### src/rtl/booth_mult_seq.sv
// booth_mult_seq
//   Iterative radix-2 Booth multiplier. One Booth step per clock; operands are
//   accepted through a valid/ready handshake and the product is offered through
//   a second valid/ready handshake. The signed/unsigned mode is chosen per
//   transaction.
//
//   Both operands are widened to WIDTH+1 bits, with the extra bit holding the
//   sign or zero extension. The multiplier is therefore always a signed
//   (WIDTH+1)-bit value, and WIDTH+1 Booth steps produce the exact product in
//   both modes, including the unsigned maximum and the most-negative signed
//   value.
//
// Ports
//   clk          clock, rising edge
//   rst          synchronous reset, active-high
//   in_valid     operands valid
//   in_ready     ready to accept operands (IDLE only)
//   in_signed    1: two's-complement operands, 0: unsigned
//   in_a         multiplicand, WIDTH bits
//   in_b         multiplier, WIDTH bits
//   out_valid    out_product valid
//   out_ready    consumer accepts the result
//   out_product  product, 2*WIDTH bits, held until the next result is written
//   busy         high while computing or presenting a result
module booth_mult_seq #(
    parameter int WIDTH = 4
) (
    input  logic                 clk,
    input  logic                 rst,
    input  logic                 in_valid,
    output logic                 in_ready,
    input  logic                 in_signed,
    input  logic [WIDTH-1:0]     in_a,
    input  logic [WIDTH-1:0]     in_b,
    output logic                 out_valid,
    input  logic                 out_ready,
    output logic [2*WIDTH-1:0]   out_product,
    output logic                 busy
);

    localparam int EW = WIDTH + 1;           // extended operand width
    localparam int AW = WIDTH + 2;           // accumulator width, never overflows
    localparam int CW = $clog2(WIDTH + 1);   // iteration counter width

    typedef enum logic [1:0] {
        S_IDLE,
        S_CALC,
        S_DONE
    } state_t;

    state_t             state_reg;
    logic [EW-1:0]      m_reg;
    logic [EW-1:0]      q_reg;
    logic [AW-1:0]      a_reg;
    logic               q_m1_reg;
    logic [CW-1:0]      cnt_reg;
    logic [2*WIDTH-1:0] prod_reg;
    logic               in_ready_reg;
    logic               out_valid_reg;
    logic               busy_reg;

    // Operand extension: low bits pass through, the top bit is the sign bit
    // in signed mode and zero in unsigned mode.
    logic [EW-1:0] a_ext;
    logic [EW-1:0] b_ext;

    genvar gi;
    generate
        for (gi = 0; gi < WIDTH; gi++) begin : g_ext
            assign a_ext[gi] = in_a[gi];
            assign b_ext[gi] = in_b[gi];
        end
    endgenerate
    assign a_ext[WIDTH] = in_signed & in_a[WIDTH-1];
    assign b_ext[WIDTH] = in_signed & in_b[WIDTH-1];

    // One Booth step: conditional add/subtract, then an arithmetic shift right
    // of {A, Q, q_m1}.
    logic [AW-1:0]      m_sext;
    logic [AW-1:0]      a_sum;
    logic [AW-1:0]      a_next;
    logic [EW-1:0]      q_next;
    logic               q_m1_next;
    logic [2*WIDTH-1:0] prod_next;

    assign m_sext = {m_reg[EW-1], m_reg};

    always_comb begin
        a_sum = a_reg;
        case ({q_reg[0], q_m1_reg})
            2'b01:   a_sum = a_reg + m_sext;
            2'b10:   a_sum = a_reg - m_sext;
            default: a_sum = a_reg;
        endcase
    end

    assign a_next    = {a_sum[AW-1], a_sum[AW-1:1]};
    assign q_next    = {a_sum[0], q_reg[EW-1:1]};
    assign q_m1_next = q_reg[0];
    // Low 2*WIDTH bits of {A, Q} after the shift: all of Q plus the low
    // WIDTH-1 bits of A.
    assign prod_next = {a_next[WIDTH-2:0], q_next};

    always_ff @(posedge clk) begin
        if (rst) begin
            state_reg     <= S_IDLE;
            m_reg         <= '0;
            q_reg         <= '0;
            a_reg         <= '0;
            q_m1_reg      <= 1'b0;
            cnt_reg       <= '0;
            prod_reg      <= '0;
            in_ready_reg  <= 1'b1;
            out_valid_reg <= 1'b0;
            busy_reg      <= 1'b0;
        end else begin
            case (state_reg)
                S_IDLE: begin
                    if (in_valid) begin
                        m_reg        <= a_ext;
                        q_reg        <= b_ext;
                        a_reg        <= '0;
                        q_m1_reg     <= 1'b0;
                        cnt_reg      <= CW'(WIDTH);
                        state_reg    <= S_CALC;
                        in_ready_reg <= 1'b0;
                        busy_reg     <= 1'b1;
                    end
                end
                S_CALC: begin
                    a_reg    <= a_next;
                    q_reg    <= q_next;
                    q_m1_reg <= q_m1_next;
                    cnt_reg  <= cnt_reg - CW'(1);
                    // Counter runs WIDTH..0, giving WIDTH+1 steps in total.
                    if (cnt_reg == '0) begin
                        prod_reg      <= prod_next;
                        out_valid_reg <= 1'b1;
                        state_reg     <= S_DONE;
                    end
                end
                S_DONE: begin
                    if (out_ready) begin
                        out_valid_reg <= 1'b0;
                        busy_reg      <= 1'b0;
                        in_ready_reg  <= 1'b1;
                        state_reg     <= S_IDLE;
                    end
                end
                default: begin
                    state_reg     <= S_IDLE;
                    in_ready_reg  <= 1'b1;
                    out_valid_reg <= 1'b0;
                    busy_reg      <= 1'b0;
                end
            endcase
        end
    end

    assign in_ready    = in_ready_reg;
    assign out_valid   = out_valid_reg;
    assign out_product = prod_reg;
    assign busy        = busy_reg;

endmodule

### config.mk
export PLATFORM = asap7
export DESIGN_NAME = booth_mult_seq
export DESIGN_NICKNAME = d
export VERILOG_FILES = /design/src/rtl/booth_mult_seq.sv
export SDC_FILE = /design/constraint.sdc
export NUM_CORES = 1
export LEC_CHECK = 0
export ABC_AREA = 1
export BUFFER_PORTS_ARGS = -buffer_cell BUFx2_ASAP7_75t_R
export CAP_MARGIN = 30
export CORE_UTILIZATION = 45
export CORNER = WC
export DETAILED_ROUTE_END_ITERATION = 8
export GPL_TIMING_DRIVEN = 0
export PLACE_DENSITY = 0.66
export SYNTH_ARGS = -nofsm -noshare
export SYNTH_HDL_FRONTEND = slang
export SYNTH_SLANG_ARGS = --single-unit
### constraint.sdc
# times in ps, capacitances in fF
create_clock -name clk -period 762 [get_ports clk]
set_clock_uncertainty 20 [all_clocks]
set_input_delay 152.4 -clock clk [delete_from_list [all_inputs] [get_ports clk]]
set_output_delay 152.4 -clock clk [all_outputs]
set_load 3 [all_outputs]
; ---- Word-level counts from Yosys, hierarchy flattened
; Index checks and enable logic that the tools add are counted.
[op_classes]
bitwise_logic = 4
order_cmp = 0
reduce_logical = 9
add_sub_neg = 3
mul = 0
n_shift = 0
mux = 20
div = 0
eq_ne = 7
[op_table]
columns = operator, n
row1 = $pmux W6 S2, 2
row2 = $pmux W5 S2, 1
row3 = $pmux W1 S3, 3
row4 = $reduce_and A3 Y1, 3
row5 = $add A6 B6 Y6, 1
row6 = $mux W2, 3
row7 = $mux W6, 1
row8 = $ne A2 B2 Y1 const B, 3
row9 = $pmux W2 S3, 1
row10 = $pmux W3 S2, 1
row11 = $reduce_and A2 Y1, 3
row12 = $sub A6 B6 Y6, 1
row13 = $mux W1, 5
row14 = $mux W5, 1
row15 = $eq A2 B1 Y1 const B, 2
row16 = $eq A2 B2 Y1 const B, 2
row17 = $logic_not A3 Y1, 1
row18 = $mux W3, 1
row19 = $sub A3 B1 Y3 const B, 1
row20 = $and A1 B1 Y1, 2
row21 = $logic_not A2 Y1, 1
row22 = $not A1 Y1, 2
row23 = $pmux W1 S2, 1
row24 = $reduce_bool A2 Y1, 1
[word_totals]
input_bits = 13
output_inout_bits = 11
latch_bits = 0
romBits = 0
mem_bits_rw = 0
word_cells = 53
reg_bits = 33
mem_count = 0

; ---- Logic depth before layout (Yosys ltp)
; Gate-level depths: netlist (run 1).
[depth]
depth_word = 3
ltp_mapped = 11
depth_no_buf = 11

; ---- Worst setup path before layout (run 1)
; Ideal clock, no wire load.
[synth_path]
kind = flip-flop to flip-flop
from = reg q_m1_reg
to = reg a_reg[3]
slack_ps = 320.2
path_stages_with_launch = 12
setup_time_ps = 29.9
required_time_ps = 712.1
t_arrival_ps = 391.9
path_cell_list = DFFHQNx1 > INVx3 > NOR2x2 > NAND2x1 > OAI21x1 > FAx1 > INVx1 > AOI21x1 > OAI21x1 > OAI21x1 > OAI21x1 > AOI21x1
[synth_via]
elab_chain_len = 3
word_cells_on_any_way = 4
[synth_lines]
columns = item, line
row1 = from (decl), 55  ; logic q_m1_reg;
row2 = from (signal assigned), 133  ; q_m1_reg <= q_m1_next;
row3 = $eq A2 B2 Y1 or $eq A2 B1 Y1 (tied branches), 90  ; case ({q_reg[0], q_m1_reg})
row4 = $pmux W6 S2 (*), 90
row5 = $pmux W6 S2 (*), 117  ; case (state_reg)
row6 = to (signal assigned), 131  ; a_reg <= a_next;
row7 = to (decl), 54  ; logic [AW-1:0] a_reg;
; Mark *: on every way between the ends. The rest lies on a longest branch, timed or not.
; A chain may end at the register's enable or synchronous reset.

; ---- Worst setup path in the final report (run 1)
; Ends and elaborated chain as after synthesis.

==> metrics.csv, run 1 <==
stage;metric;value;unit
power;power.leakage;383;nW
sta;post-route-period-util;0.623;
sta;drv_slew;0;
yosys;synthTopCellsByCount;INVx1 (33), DFFHQNx1 (32), OA21x2 (23), AO21x1 (19), NAND2x1 (17);
clock_network;post_cts_resized;0;
sta;finalSetupViolCount;0;
flow_run;cap_violations;0;
cells_and_area;nets;274;
sta;worst_pin_slew;99.6;ps
placed_design;dpl.hpwl;355;um
sta;fin_ws;287;ps
status;status;complete, no violations;
placed_design;place_ws;293;ps
yosys;synth_area;28.0;um2
setup_path;timing_worst_setup_path_type;flop to flop;
setup_path;reg2reg_to;a_reg[3]$_SDFFE_PP0P_;
cells_and_area;largest_reg_flops;8;
yosys;ys_top_cells_by_area;DFFHQNx1 (33%), OA21x2 (8.4%), OAI21x1 (6.7%);
yosys;avgSynthCellArea;0.121;um2
cells_and_area;antennaDiodeCount;0;
global_route;grtUsageTotal;0.0611;
placed_design;dp.cells;309;
floorplanning;start_util;0.474;
sta;hold_violations;0;
setup_path;worstReg2RegStart;q_m1_reg$_SDFFE_PP0P_;
worst_hold_path;hold_end;out_product[3]$_SDFFE_PP0P_;
clock_network;cts_tree;done;
worst_hold_path;hold_class;flop to flop;
power;internal_power;0.0736;mW
placed_design;port_buffers;22;
clock_network;clkLatencyLatePin;75;ps
sta;fin_crit;475;ps
setup_path;crit_arrival;506;ps
route;route.detailed.wl_per_inst;1.44;um
cells_and_area;finish.utilization;0.539;
clock_network;cts_sinks;32;
clock_network;cts_hold_buf;0;
power;peakVddDrop;0.797;mV
floorplanning;die_w;9.89;um
floorplanning;io_pins;24;
global_route;grt_pass1_vias;1764;
route;vias;1866;
yosys;syn_inst;231;
yosys;ys_ff_latch;32;
sta;rsz0062_at_grt;no;
cells_and_area;instances_no_fill;317;
setup_path;worst-path-max-fanout;6;
setup_path;r2r_cells;11;
sta;fmax;2.11;GHz
route;drtPass1Iterations;2;
route;drc;0;
worst_hold_path;whs_path_depth;1;
yosys;seq_area_frac_synth;0.333;
cells_and_area;area_growth;13.8;%
clock_network;htreeDepth;2;
power;pwr-share-comb;0.381;
route;avgViaCountPerCell;5.89;
floorplanning;coreArea;59.2;um2
setup_path;cp-end-kind;flop;
power;seq_power_share;0.424;
sta;setup_tns;0;ps
cells_and_area;drive_gt1_frac;0.383;
power;p_clk_frac;0.195;
power;power_switching;0.0390;mW
clock_network;post_cts.repair.setup_buffers;0;
floorplanning;row_count;28;
floorplanning;die_area;97.9;um2
power;power_density;3540;nW/um2
yosys;ys_async_sr_fraction;0;
yosys;syn_nets;245;
route;drt_wl_total;455;um
yosys;yosysUniqueCellTypes;29;
setup_path;cp.required;794;ps
clock_network;cts_buffers;5;
global_route;grt_max_degree;11;
yosys;ys_warn_count;1;
global_route;grt_pass1_wl;760;um
placed_design;place.gp.congestion;0.498;
power;finalPower;0.113;mW
yosys;yosysTopAreaCell;DFFHQNx1;
power;p_sw_frac;0.345;
yosys;synth.top_cell.area_share;0.333;
clock_network;clock_tree.buffer_depth;2;
floorplanning;dieHeight;9.89;um
clock_network;clkTransAtPathRegs;48;ps
worst_hold_path;worstHoldStart;out_product[3]$_SDFFE_PP0P_;
route;drt_iter0_markers;40;
yosys;ys.flop_type;DFFHQNx1;
setup_path;r2r_slack;287;ps
setup_path;startpoint_type;flop;
route;antenna_left;0;
sta;max_slew_margin;0.689;
clock_network;cts-root-buf;BUFx2;
global_route;grt-ovfl-total;0;
yosys;yosys.cell_count.top_type;INVx1;
power by group through the flow:
stage               registers (mW)  clock network (mW)  logic [mW]
finish                      0.0479              0.0220      0.0431
global route                0.0482              0.0234      0.0455
CTS                         0.0480              0.0222      0.0434
detailed placement          0.0496                   0      0.0432
global placement            0.0496                   0      0.0431
floorplan                   0.0493                   0      0.0376
metrics by stage:
step                hold WS [ps]  area [um2]
finish                      57.7        31.9
global route                61.0        31.9
CTS                         58.8        31.9
detailed placement          59.0        31.3
global placement            58.2        31.3
floorplan                   55.6        28.0
worst max-delay path: stages (launching register included):
cell      delay [ps]
DFFHQNx1         114
INVx3             26
NOR2x2            34
NAND2x1           31
OAI21x1           32
FAx1              49
INVx1             28
AOI21x1           31
OAI21x1           24
OAI21x1           23
OAI21x1           18
AOI21x1           18
placed cells by master (no fill, tap or decap), drive strengths merged:
cell | synthesis | routed
BUF | 13 | 43
INV | 39 | 39
DFFHQN | 32 | 32
OA21 | 23 | 23
NAND2 | 20 | 20
AO21 | 19 | 19
OAI21 | 16 | 16
NOR2 | 15 | 15
AOI21 | 13 | 13
AND2 | 11 | 11
AND3 | 7 | 7
XOR2 | 5 | 5
OA211 | 5 | 5
OR3 | 2 | 2
NAND3 | 2 | 2
NOR3 | 2 | 2
AO32 | 2 | 2
XNOR2 | 1 | 1
AO22 | 1 | 1
OR2 | 1 | 1
AOI221 | 1 | 1
FA | 1 | 1
metal layers:
| metal | wire (um) | part of all wire | vias up | GRT usage |
|---|---|---|---|---|
| M7 | 0 | 0 | - | 0 |
| M6 | 0 | 0 | 0 | 0 |
| M5 | 17 | 0.037 | 0 | 0.0258 |
| M4 | 31 | 0.068 | 17 | 0.0223 |
| M3 | 199 | 0.44 | 65 | 0.109 |
| M2 | 207 | 0.45 | 985 | 0.143 |
| M1 | - | - | 799 | - |
layout make-up:
| class | count | area [um2] |
|---|---|---|
| multi-input cells | 147 | 15.7 |
| fillers | 377 | 27.3 |
| clock buffers | 8 | 0.627 |
| flip-flops and latches | 32 | 9.33 |
| well taps | 56 | 1.63 |
| plain buffers | 13 | 1.18 |
| repair buffers | 22 | 1.60 |
| inverters | 39 | 1.85 |
kinds of logic (layout without fill, tap and decap cells):
| logic type | Yosys count | count (layout) | share of synthesized area |
|---|---|---|---|
| and+or+nand+nor | 60 | 60 | 0.212 |
| xor gates and xnor gates | 6 | 6 | 0.0348 |
| adders and majority gates | 1 | 1 | 0.00728 |
| DFF | 32 | 32 | 0.333 |
| buffers and inverters | 52 | 82 | 0.108 |
| AOI/OAI and AO/OA | 80 | 80 | 0.305 |
how the worst max path moves through the flow:
stage	start	endpoint	slack (ps)	cells after the start
CTS	q_m1_reg$_SDFFE_PP0P_	a_reg[3]$_SDFFE_PP0P_	284	11
global placement	q_m1_reg$_SDFFE_PP0P_	a_reg[3]$_SDFFE_PP0P_	296	11
global route	q_m1_reg$_SDFFE_PP0P_	a_reg[3]$_SDFFE_PP0P_	265	11
detailed placement	q_m1_reg$_SDFFE_PP0P_	a_reg[3]$_SDFFE_PP0P_	293	11
finish	q_m1_reg$_SDFFE_PP0P_	a_reg[3]$_SDFFE_PP0P_	287	11
floorplan	q_m1_reg$_SDFFE_PP0P_	a_reg[3]$_SDFFE_PP0P_	320	11
(Power assumes the default switching activity.)
==> run 2, diff against run 1 <==
- clock period: 762 -> 455 ps (I/O delays scaled with it)
==> run 2 against run 1 <==
Sequential share of layout area down 0.63 points. Wire length grew 2.0%. Setup slack got worse by 270 ps. Critical path type unchanged. Largest cell class unchanged. Non-clock buffer count rose by 8. Cell count is 2.5% higher.
==> metrics.csv, run 2 (same netlist as run 1, synthesis figures left out) <==
stage;metric;value;unit
sta;fin_crit;441;ps
setup_path;startpoint_type;flop;
route;drc;0;
floorplanning;row_count;28;
sta;max_slew_margin;0.706;
clock_network;clock_tree.buffer_depth;2;
flow_run;cap_violations;0;
sta;drv_slew;0;
power;p_sw_frac;0.344;
power;p_clk_frac;0.193;
setup_path;worst-path-max-fanout;5;
setup_path;path_cells;BUFx3 > NOR2x2 > BUFx2 > OAI21x1 > NAND2x2 > XOR2x2 > AND2x4 > OAI21x1 > NAND2x1 > AOI21x1;
setup_path;cp-end-kind;flop;
floorplanning;start_util;0.474;
setup_path;crit_buf_inv;2;
placed_design;place.gp.congestion;0.498;
sta;finalSetupViolCount;0;
power;internal_power;0.125;mW
sta;post-route-period-util;0.969;
route;drt_iter0_markers;31;
cells_and_area;finish.utilization;0.551;
setup_path;r2r_slack;14;ps
cells_and_area;layout_commonest_cell;BUFx2;
cells_and_area;final_cell_mix;BUFx2 (42), INVx1 (33), DFFHQNx1 (32);
setup_path;crit_top_cell;OAI21x1;
clock_network;cts_buffers;5;
setup_path;crit_arrival;474;ps
power;peakVddDrop;1.33;mV
placed_design;postPlaceCellArea;31.3;um2
setup_path;cp-startpoint;q_reg[0]$_SDFFE_PP0P_;
sta;fmax;2.27;GHz
global_route;grtUsageTotal;0.0621;
floorplanning;dieHeight;9.89;um
clock_network;clkLatencyLatePin;76;ps
cells_and_area;area_growth;16.3;%
setup_path;cp-endpoint;a_reg[2]$_SDFFE_PP0P_;
global_route;grt_pass1_wl;771;um
global_route;grt_max_degree;11;
setup_path;cp_top_family;simple AND/OR/NAND/NOR gates;
cells_and_area;largest_reg_flops;8;
worst_hold_path;hold_class;input port to flop;
clock_network;cts_sinks;32;
status;status;complete, no violations;
clock_network;clkTransAtPathRegs;46;ps
power;seq_power_share;0.415;
cells_and_area;antennaDiodeCount;0;
route;route.detailed.wl_per_inst;1.43;um
floorplanning;coreArea;59.2;um2
power;power_switching;0.0660;mW
route;antenna_left;0;
power;pwr-share-comb;0.392;
clock_network;htreeDepth;2;
setup_path;critPathMaxStageDelay;90;ps
floorplanning;die_w;9.89;um
setup_path;cp.required;488;ps
placed_design;dpl.hpwl;355;um
clock_network;cts_tree;done;
power;power.leakage;396;nW
placed_design;port_buffers;22;
power;power_density;5880;nW/um2
route;vias;1900;
sta;rsz0062_at_grt;no;
floorplanning;io_pins;24;
global_route;grt_pass1_vias;1786;
clock_network;cts-root-buf;BUFx2;
setup_path;critPathSlowestCell;DFFHQNx1;
route;avgViaCountPerCell;5.85;
setup_path;path_depth;10;
setup_path;r2r_cells;10;
global_route;grt-ovfl-total;0;
cells_and_area;nets;282;
route;drt_wl_total;464;um
setup_path;worstReg2RegStart;q_reg[0]$_SDFFE_PP0P_;
floorplanning;die_area;97.9;um2
sta;hold_violations;0;
sta;worst_pin_slew;94.2;ps
route;drtPass1Iterations;2;
setup_path;timing_worst_setup_path_type;flop to flop;
setup_path;reg2reg_to;a_reg[2]$_SDFFE_PP0P_;
cells_and_area;drive_gt1_frac;0.401;
cells_and_area;fin_area;32.6;um2
run 2: changes by cell type in the layout (fill, tap and decap cells not counted), sizes merged:
cell / change
BUF: +8
run 2: cell type report:
type                            count  area, um2
Fill cell                         378       26.6
Clock buffer                        8      0.627
Sequential cell                    32       9.33
Inverter                           39       1.85
Tap cell                           56       1.63
Buffer                             13       1.18
Timing Repair Buffer               30       2.30
Multi-Input combinational cell    147       15.7
run 2: per-stage QoR:
stage / std cells / setup WS (ps) / total power, mW / setup TNS [ps] / hold WS (ps)
after floorplan: 231 / 13.2 / 0.145 / 0 / 55.6
after global placement: 309 / -10.5 / 0.155 / -19.4 / 58.2
after detailed placement: 309 / -13.7 / 0.155 / -31.7 / 59.0
after CTS: 320 / 2.03 / 0.191 / 0 / 22.6
after global routing: 325 / 0.351 / 0.198 / 0 / 18.0
final: 325 / 14.3 / 0.192 / 0 / 24.6
run 2: worst register-to-register path: cells and delay by family (launching register included):
| kind | cells | stage delay [ps] |
|---|---|---|
| DFF | 1 | 90 |
| buffers and inverters | 2 | 78 |
| AOI/OAI and AO/OA | 3 | 62 |
| xor gates and xnor gates | 1 | 54 |
| and+or+nand+nor | 4 | 114 |
run 2: metal layers:
metal | vias to the layer above | GRT usage | wire [um]
M6 | 0 | 0 | 0
M2 | 1006 | 0.143 | 208
M1 | 816 | - | -
M5 | 0 | 0.0271 | 17
M7 | - | 0 | 0
M4 | 17 | 0.0223 | 30
M3 | 61 | 0.112 | 207
run 2: power groups by stage:
| stage | sequential (mW) | combinational (mW) | clock, mW |
|---|---|---|---|
| floorplan | 0.0825 | 0.0629 | 0 |
| global placement | 0.0830 | 0.0719 | 0 |
| detailed placement | 0.0830 | 0.0722 | 0 |
| CTS | 0.0798 | 0.0739 | 0.0372 |
| global route | 0.0800 | 0.0794 | 0.0391 |
| finish | 0.0796 | 0.0752 | 0.0370 |
run 2: timing repair:
action	in CTS	in global routing
setup buffers	3	5
endpoints found under the hold margin	0	0
hold buffers	0	0
gates resized for setup	0	0
endpoints found under the setup margin	5	6
pin swaps	0	4
run 2: how the worst min path moves through the flow:
stage | start | endpoint | slack [ps] | depth (start not counted)
6_report | in_a[1] | m_reg[1]$_SDFFE_PP0P_ | 25 | 2
5_1_grt | in_a[2] | m_reg[2]$_SDFFE_PP0P_ | 18 | 2
4_1_cts | in_a[1] | m_reg[1]$_SDFFE_PP0P_ | 23 | 2
3_5_place_dp | out_product[3]$_SDFFE_PP0P_ | out_product[3]$_SDFFE_PP0P_ | 59 | 1
3_3_place_gp | out_product[3]$_SDFFE_PP0P_ | out_product[3]$_SDFFE_PP0P_ | 58 | 1
2_1_floorplan | out_product[3]$_SDFFE_PP0P_ | out_product[3]$_SDFFE_PP0P_ | 56 | 1
